==> config.mk <==
export PLATFORM = ihp-sg13g2
export DESIGN_NAME = bit_serial_adder_flat
export DESIGN_NICKNAME = d
export VERILOG_FILES = /design/src/rtl/bit_serial_adder_if.sv /design/src/rtl/bit_serial_adder.sv /design/src/flat_wrapper.sv
export SDC_FILE = /design/constraint.sdc
export NUM_CORES = 1
export LEC_CHECK = 0
export BUFFER_PORTS_ARGS = -buffer_cell sg13g2_buf_2
export CAP_MARGIN = 10
export CORE_AREA = 20 20 83 86
export DETAILED_ROUTE_END_ITERATION = 8
export DIE_AREA = 0 0 103 106
export HOLD_SLACK_MARGIN = 0.12
export PLACE_DENSITY = 0.58
export RECOVER_POWER = 100
export SYNTH_ARGS = -nofsm -noshare
export SYNTH_HDL_FRONTEND = slang
export SYNTH_SLANG_ARGS = --single-unit
==> constraint.sdc <==
create_clock -name clk -period 1 [get_ports clk]
set_input_delay 0.15 -clock clk [delete_from_list [all_inputs] [get_ports clk]]
set_output_delay 0.15 -clock clk [all_outputs]
set_load 0.03 [all_outputs]
==> src/rtl/bit_serial_adder_if.sv <==
// +--------------------------------------------------------------------------+
// | Module      : bit_serial_adder_if                                        |
// | Description : Operand/result handshake bundle for bit_serial_adder.      |
// |               Operand side: in_valid/in_ready with a, b (and sub).       |
// |               Result side : out_valid/out_ready with sum, cout.          |
// |               The sub signal exists only when BIT_SERIAL_ADDER_SUB_EN    |
// |               is defined.                                                |
// | Revision    : 1.0 - initial release                                      |
// +--------------------------------------------------------------------------+
`default_nettype none

interface bit_serial_adder_if #(
  parameter int WIDTH = 4
);

  logic             in_valid;
  logic             in_ready;
  logic [WIDTH-1:0] a;
  logic [WIDTH-1:0] b;
`ifdef BIT_SERIAL_ADDER_SUB_EN
  logic             sub;
`endif
  logic             out_valid;
  logic             out_ready;
  logic [WIDTH-1:0] sum;
  logic             cout;
  logic             busy;

`ifdef BIT_SERIAL_ADDER_SUB_EN
  // Producer/consumer side (drives operands, accepts results)
  modport master (
    output in_valid, a, b, sub, out_ready,
    input  in_ready, out_valid, sum, cout, busy
  );

  // Adder side
  modport slave (
    input  in_valid, a, b, sub, out_ready,
    output in_ready, out_valid, sum, cout, busy
  );
`else
  // Producer/consumer side (drives operands, accepts results)
  modport master (
    output in_valid, a, b, out_ready,
    input  in_ready, out_valid, sum, cout, busy
  );

  // Adder side
  modport slave (
    input  in_valid, a, b, out_ready,
    output in_ready, out_valid, sum, cout, busy
  );
`endif

endinterface

`default_nettype wire

==> src/rtl/bit_serial_adder.sv <==
// +--------------------------------------------------------------------------+
// | Module      : bit_serial_adder                                           |
// | Description : Bit-serial ripple adder. Operands are accepted in IDLE,    |
// |               one bit per clock is processed LSB-first in RUN, and the   |
// |               WIDTH-bit sum plus carry-out are held in DONE until the    |
// |               consumer takes them.                                       |
// |               Optional feature macro: BIT_SERIAL_ADDER_SUB_EN adds the   |
// |               sub input and the A-B datapath (B inverted, carry-in 1).   |
// | Revision    : 1.0 - initial release                                      |
// +--------------------------------------------------------------------------+
`default_nettype none

module bit_serial_adder #(
  parameter int WIDTH = 4
) (
  input  wire logic         clk,
  input  wire logic         rst,
  bit_serial_adder_if.slave bus
);

  // Counter only needs to index bits 0..WIDTH-1.
  localparam int                CNT_W    = (WIDTH > 2) ? $clog2(WIDTH) : 1;
  localparam logic [CNT_W-1:0]  LAST_BIT = CNT_W'(WIDTH - 1);

  generate
    if ((WIDTH < 2) || (WIDTH > 32)) begin : g_width_check
      $error("bit_serial_adder: WIDTH must be in the range 2..32");
    end
  endgenerate

  typedef enum logic [1:0] {
    IDLE = 2'd0,
    RUN  = 2'd1,
    DONE = 2'd2
  } state_t;

  state_t           state_q;
  state_t           state_d;

  // Operand shift registers: bit 0 is always the bit being processed.
  // b_q holds the effective operand B' (already inverted for subtraction).
  logic [WIDTH-1:0] a_q;
  logic [WIDTH-1:0] a_d;
  logic [WIDTH-1:0] b_q;
  logic [WIDTH-1:0] b_d;
  // Result shift register: each new bit enters at the MSB, so after WIDTH
  // shifts the first-computed bit has arrived at bit 0.
  logic [WIDTH-1:0] sum_q;
  logic [WIDTH-1:0] sum_d;
  logic             carry_q;
  logic             carry_d;
  logic [CNT_W-1:0] cnt_q;
  logic [CNT_W-1:0] cnt_d;

  logic             w_accept;
  logic             w_sub_in;
  logic             w_bit_sum;
  logic             w_bit_carry;
  logic             w_in_ready;
  logic             w_out_valid;
  logic             w_busy;

  // Subtract select: real input only when the feature is built in.
`ifdef BIT_SERIAL_ADDER_SUB_EN
  assign w_sub_in = bus.sub;
`else
  assign w_sub_in = 1'b0;
`endif

  // One full-adder slice operating on the current LSBs.
  assign w_bit_sum   = a_q[0] ^ b_q[0] ^ carry_q;
  assign w_bit_carry = (a_q[0] & b_q[0]) | (a_q[0] & carry_q) | (b_q[0] & carry_q);

  // Operands are taken only from IDLE; in_valid is ignored elsewhere.
  assign w_accept = (state_q == IDLE) && bus.in_valid;

  // Next-state and handshake decode from the registered state.
  always_comb begin
    state_d     = state_q;
    w_in_ready  = 1'b0;
    w_out_valid = 1'b0;
    w_busy      = 1'b1;
    case (state_q)
      IDLE: begin
        w_in_ready = 1'b1;
        w_busy     = 1'b0;
        if (bus.in_valid) begin
          state_d = RUN;
        end
      end
      RUN: begin
        if (cnt_q == LAST_BIT) begin
          state_d = DONE;
        end
      end
      DONE: begin
        w_out_valid = 1'b1;
        // out_ready is only looked at here.
        if (bus.out_ready) begin
          state_d = IDLE;
        end
      end
      default: begin
        state_d = IDLE;
      end
    endcase
  end

  // Datapath next values: load on accept, shift one bit per RUN cycle,
  // otherwise hold (keeps sum/cout stable through DONE).
  always_comb begin
    a_d     = a_q;
    b_d     = b_q;
    sum_d   = sum_q;
    carry_d = carry_q;
    cnt_d   = cnt_q;
    if (w_accept) begin
      a_d     = bus.a;
      b_d     = bus.b ^ {WIDTH{w_sub_in}};
      carry_d = w_sub_in;
      cnt_d   = '0;
    end else if (state_q == RUN) begin
      a_d     = a_q >> 1;
      b_d     = b_q >> 1;
      sum_d   = {w_bit_sum, sum_q[WIDTH-1:1]};
      carry_d = w_bit_carry;
      cnt_d   = cnt_q + 1'b1;
    end
  end

  // State register; reset drops any operation in flight.
  always_ff @(posedge clk or posedge rst) begin
    if (rst) begin
      state_q <= IDLE;
    end else begin
      state_q <= state_d;
    end
  end

  // Datapath registers.
  always_ff @(posedge clk or posedge rst) begin
    if (rst) begin
      a_q     <= '0;
      b_q     <= '0;
      sum_q   <= '0;
      carry_q <= 1'b0;
      cnt_q   <= '0;
    end else begin
      a_q     <= a_d;
      b_q     <= b_d;
      sum_q   <= sum_d;
      carry_q <= carry_d;
      cnt_q   <= cnt_d;
    end
  end

  assign bus.in_ready  = w_in_ready;
  assign bus.out_valid = w_out_valid;
  assign bus.busy      = w_busy;
  assign bus.sum       = sum_q;
  // After the last bit the running carry is the carry out of bit WIDTH-1.
  assign bus.cout      = carry_q;

endmodule

`default_nettype wire
==> src/flat_wrapper.sv <==
// flat-port wrapper written by rule: the top's interface ports become plain ports
module bit_serial_adder_flat 
#(
  parameter int WIDTH = 4
)
  (clk, rst, bus_in_valid, bus_a, bus_b, bus_out_ready, bus_in_ready, bus_out_valid, bus_sum, bus_cout, bus_busy);
  bit_serial_adder_if #(.WIDTH(WIDTH)) bus_i ();
  input  wire logic clk;
  input  wire logic rst;
  input wire logic [$bits(bus_i.in_valid)-1:0] bus_in_valid;
  input wire logic [$bits(bus_i.a)-1:0] bus_a;
  input wire logic [$bits(bus_i.b)-1:0] bus_b;
  input wire logic [$bits(bus_i.out_ready)-1:0] bus_out_ready;
  output wire logic [$bits(bus_i.in_ready)-1:0] bus_in_ready;
  output wire logic [$bits(bus_i.out_valid)-1:0] bus_out_valid;
  output wire logic [$bits(bus_i.sum)-1:0] bus_sum;
  output wire logic [$bits(bus_i.cout)-1:0] bus_cout;
  output wire logic [$bits(bus_i.busy)-1:0] bus_busy;
  assign bus_i.in_valid = bus_in_valid;
  assign bus_i.a = bus_a;
  assign bus_i.b = bus_b;
  assign bus_i.out_ready = bus_out_ready;
  assign bus_in_ready = bus_i.in_ready;
  assign bus_out_valid = bus_i.out_valid;
  assign bus_sum = bus_i.sum;
  assign bus_cout = bus_i.cout;
  assign bus_busy = bus_i.busy;
  bit_serial_adder #(.WIDTH(WIDTH)) u_core (.clk(clk), .rst(rst), .bus(bus_i));
endmodule
==> impl_metrics.toml <==
[setup_path]
path_buf_inv = 1
crit_arrival_ns = 0.98
reg2reg_to = "u_core.bus.sum[3]"
required_ns = 1.08
path_delay_family = "flip-flops"
r2r_start = "u_core.state_q[0]"
critPathLaunchType = "flop"
max_stage_delay_ns = 0.25
cp_max_fo = 8
end_kind = "flop"
path_depth = 3
critPathSlowestCell = "dfrbpq_1"
rr_worst_depth = 3
crit_chain = "nor2b_2, buf_2, mux2_1"
critical_path_class = "reg -> reg"
r2r_slack_ns = 0.11

[timing]
finalCriticalPeriod_ns = 0.8938
maxSlewViolCount = 0
hold_slack_ns = 0.1416
rsz0062_at_grt = "no"
final_hold_viol_count = 0
setup_tns_ns = 0
worst_slack_ns = 0.1062
maxSlewHeadroom_pct = 86.53
worstMarginPinSlew_ns = 0.3378
setup_violations = 0
drv_fanout = 0
fmax_mhz = 1119
clock_skew_ns = 0.003319
finalCritPeriodShare_pct = 89.38

[cts]
root_buffer = "buf_2"
clk_latency_ns = 0.19
cts_tree = "done"
clock_sinks = 17
cts_made_buffers = 5
ctsHoldBuffers = 0
h-tree-depth = 2
clkTransAtPathRegs_ns = 0.05
clk_path_buf_depth = 2

[routing]
drc = 0
finalWirelength_um = 2697
vias = 634
antenna_left = 0
avgRoutedWirePerCell_um = 26.18
drtIter0Drc = 34
drtPass1Iterations = 4
via_per_inst = 6.155

[floorplanning]
die_h_um = 106
core_mm2 = 0.003774
rows = 16
die_w_um = 103
die_area_mm2 = 0.01092
initial_utilization_pct = 38.41
ios = 20
tap_cells = 0

[min_path]
min-delay-start = "bus_out_ready"
hold-path-endpoint = "u_core.state_q[1]"
whs_path_depth = 3
hold_path_class = "in -> reg"

[synth]
synth.distinct_cells = 18
yosysSeqAreaShare_pct = 57.47
synth_warnings = 1
syn_inst = 74
syn_nets = 86
synth_seq_cells = 17
syn_area_mm2 = 0.001450
avgSynthCellArea_um2 = 19.59

[finish]
syn_to_final_growth_pct = 14.89
final_cell_mix = "buf_2 (20), dfrbpq_1 (16), a22oi_1 (14), o21ai_1 (12), buf_1 (9)"
layout.cells.most_common = "buf_2"
nNetsFinal = 114
final_layout_size_suffix_gt1_share_pct = 21.36
diodes = 0
postLayoutCellArea_mm2 = 0.001666

[pwr]
power_uw = 2637
peakVddDrop_mv = 4.591
combPwrFrac_pct = 32.4
pwr-share-seq_pct = 57.5
internal-power_uw = 1838
clockPowerShare_pct = 10.1
p_leak_uw = 0.1340
switching_power_uw = 798.5
power.density_mw_per_mm2 = 1583
netSwitchingFraction_pct = 30.28

[place]
portBuffers = 19
placed_area_mm2 = 0.001631
pre_cts_ws_ns = 0.1598
gp_congestion = 0.4915
dpl.hpwl_um = 2024

[global_routing]
grt_pass1_vias = 650
grt_pass1_wl_um = 4132
antenna_found_initial = 0
grt_max_degree = 9
grt_util_all_layers_pct = 3.776
overflow = 0

[job]
maxCapViolations = 0

[status]
status = "completed"
==> power groups by stage <==
stage	Sequential (uW)	Combinational, uW	Clock (uW)
finish	1520	856	265
global route	1550	932	310
CTS	1520	927	280
detailed placement	1540	922	0
global placement	1530	903	0
floorplan	1570	627	0
==> state kept, by name (all words and copies together) (netlist names) <==
name	count
u_core.a_q	4
u_core.b_q	4
u_core.bus.cout	1
u_core.bus.sum	4
u_core.cnt_q	2
u_core.state_q	2
==> final cells by class <==
cell class | count | area (um^2)
Clock buffer | 5 | 45.36
Clock inverter | 3 | 16.33
Fill cell | 254 | 2108
Inverter | 5 | 27.22
Multi-Input combinational cell | 49 | 540.7
Sequential cell | 17 | 834.6
Timing Repair Buffer | 24 | 201.4
==> worst reg2reg max path: stages (launching register included) <==
cell	delay, ns
dfrbpq_1	0.25
nor2b_2	0.19
buf_2	0.16
mux2_1	0.18
==> stage by stage <==
stage / utilization [%] / std cells
final: 44.13 / 103
after global routing: 44.13 / 103
after global placement: 43.22 / 95
after floorplan: - / 74
after CTS: 44.86 / 103
after detailed placement: 43.22 / 95
==> worst max-delay path by stage <==
stage                            from  slack [ns]                 to
floorplan           u_core.state_q[1]        0.21       bus_in_ready
global placement    u_core.state_q[0]        0.20  u_core.bus.sum[2]
detailed placement  u_core.state_q[0]        0.16  u_core.bus.sum[3]
CTS                 u_core.state_q[1]        0.07      bus_out_valid
global route        u_core.state_q[0]        0.01       bus_in_ready
finish              u_core.state_q[0]        0.11  u_core.bus.sum[3]
==> routing by layer <==
metal	wire length, um	up-vias	track usage [%]
Metal1	-	340	-
Metal2	1393	284	9.793
Metal3	1284	10	5.892
Metal4	19	0	0
Metal5	0	-	0
==> synthesized netlist by cell type <==
| library cell | number | area share, % |
|---|---|---|
| a21o_1 | 2 | 1.8 |
| a21oi_1 | 2 | 1.3 |
| a22oi_1 | 14 | 10 |
| and2_1 | 1 | 0.63 |
| buf_1 | 1 | 0.50 |
| buf_4 | 1 | 1.0 |
| buf_8 | 1 | 1.6 |
| dfrbpq_1 | 17 | 57 |
| inv_1 | 5 | 1.9 |
| mux2_1 | 6 | 7.5 |
| nand2_1 | 3 | 1.5 |
| nand2b_1 | 1 | 0.63 |
| nand3b_1 | 1 | 0.88 |
| nor2_1 | 2 | 1.0 |
| nor2b_2 | 2 | 1.8 |
| nor3_1 | 1 | 0.63 |
| o21ai_1 | 12 | 7.5 |
| xnor2_1 | 2 | 2.0 |
==> cells by family (layout without fill, tap and decap cells) <==
logic type	count (synthesis)	in the layout	synth area share [%]
flops	17	17	57.47
xor+xnor	2	2	2.003
compound gates	30	30	21.00
mux	6	6	7.512
buf+inv	8	37	5.008
simple gates	11	11	7.011
==> timing repair <==
item,CTS,global route
setup buffers,0,0
setup endpoints to repair,0,3
resized for setup,0,1
No activity file was read; power rests on OpenSTA's default activity.
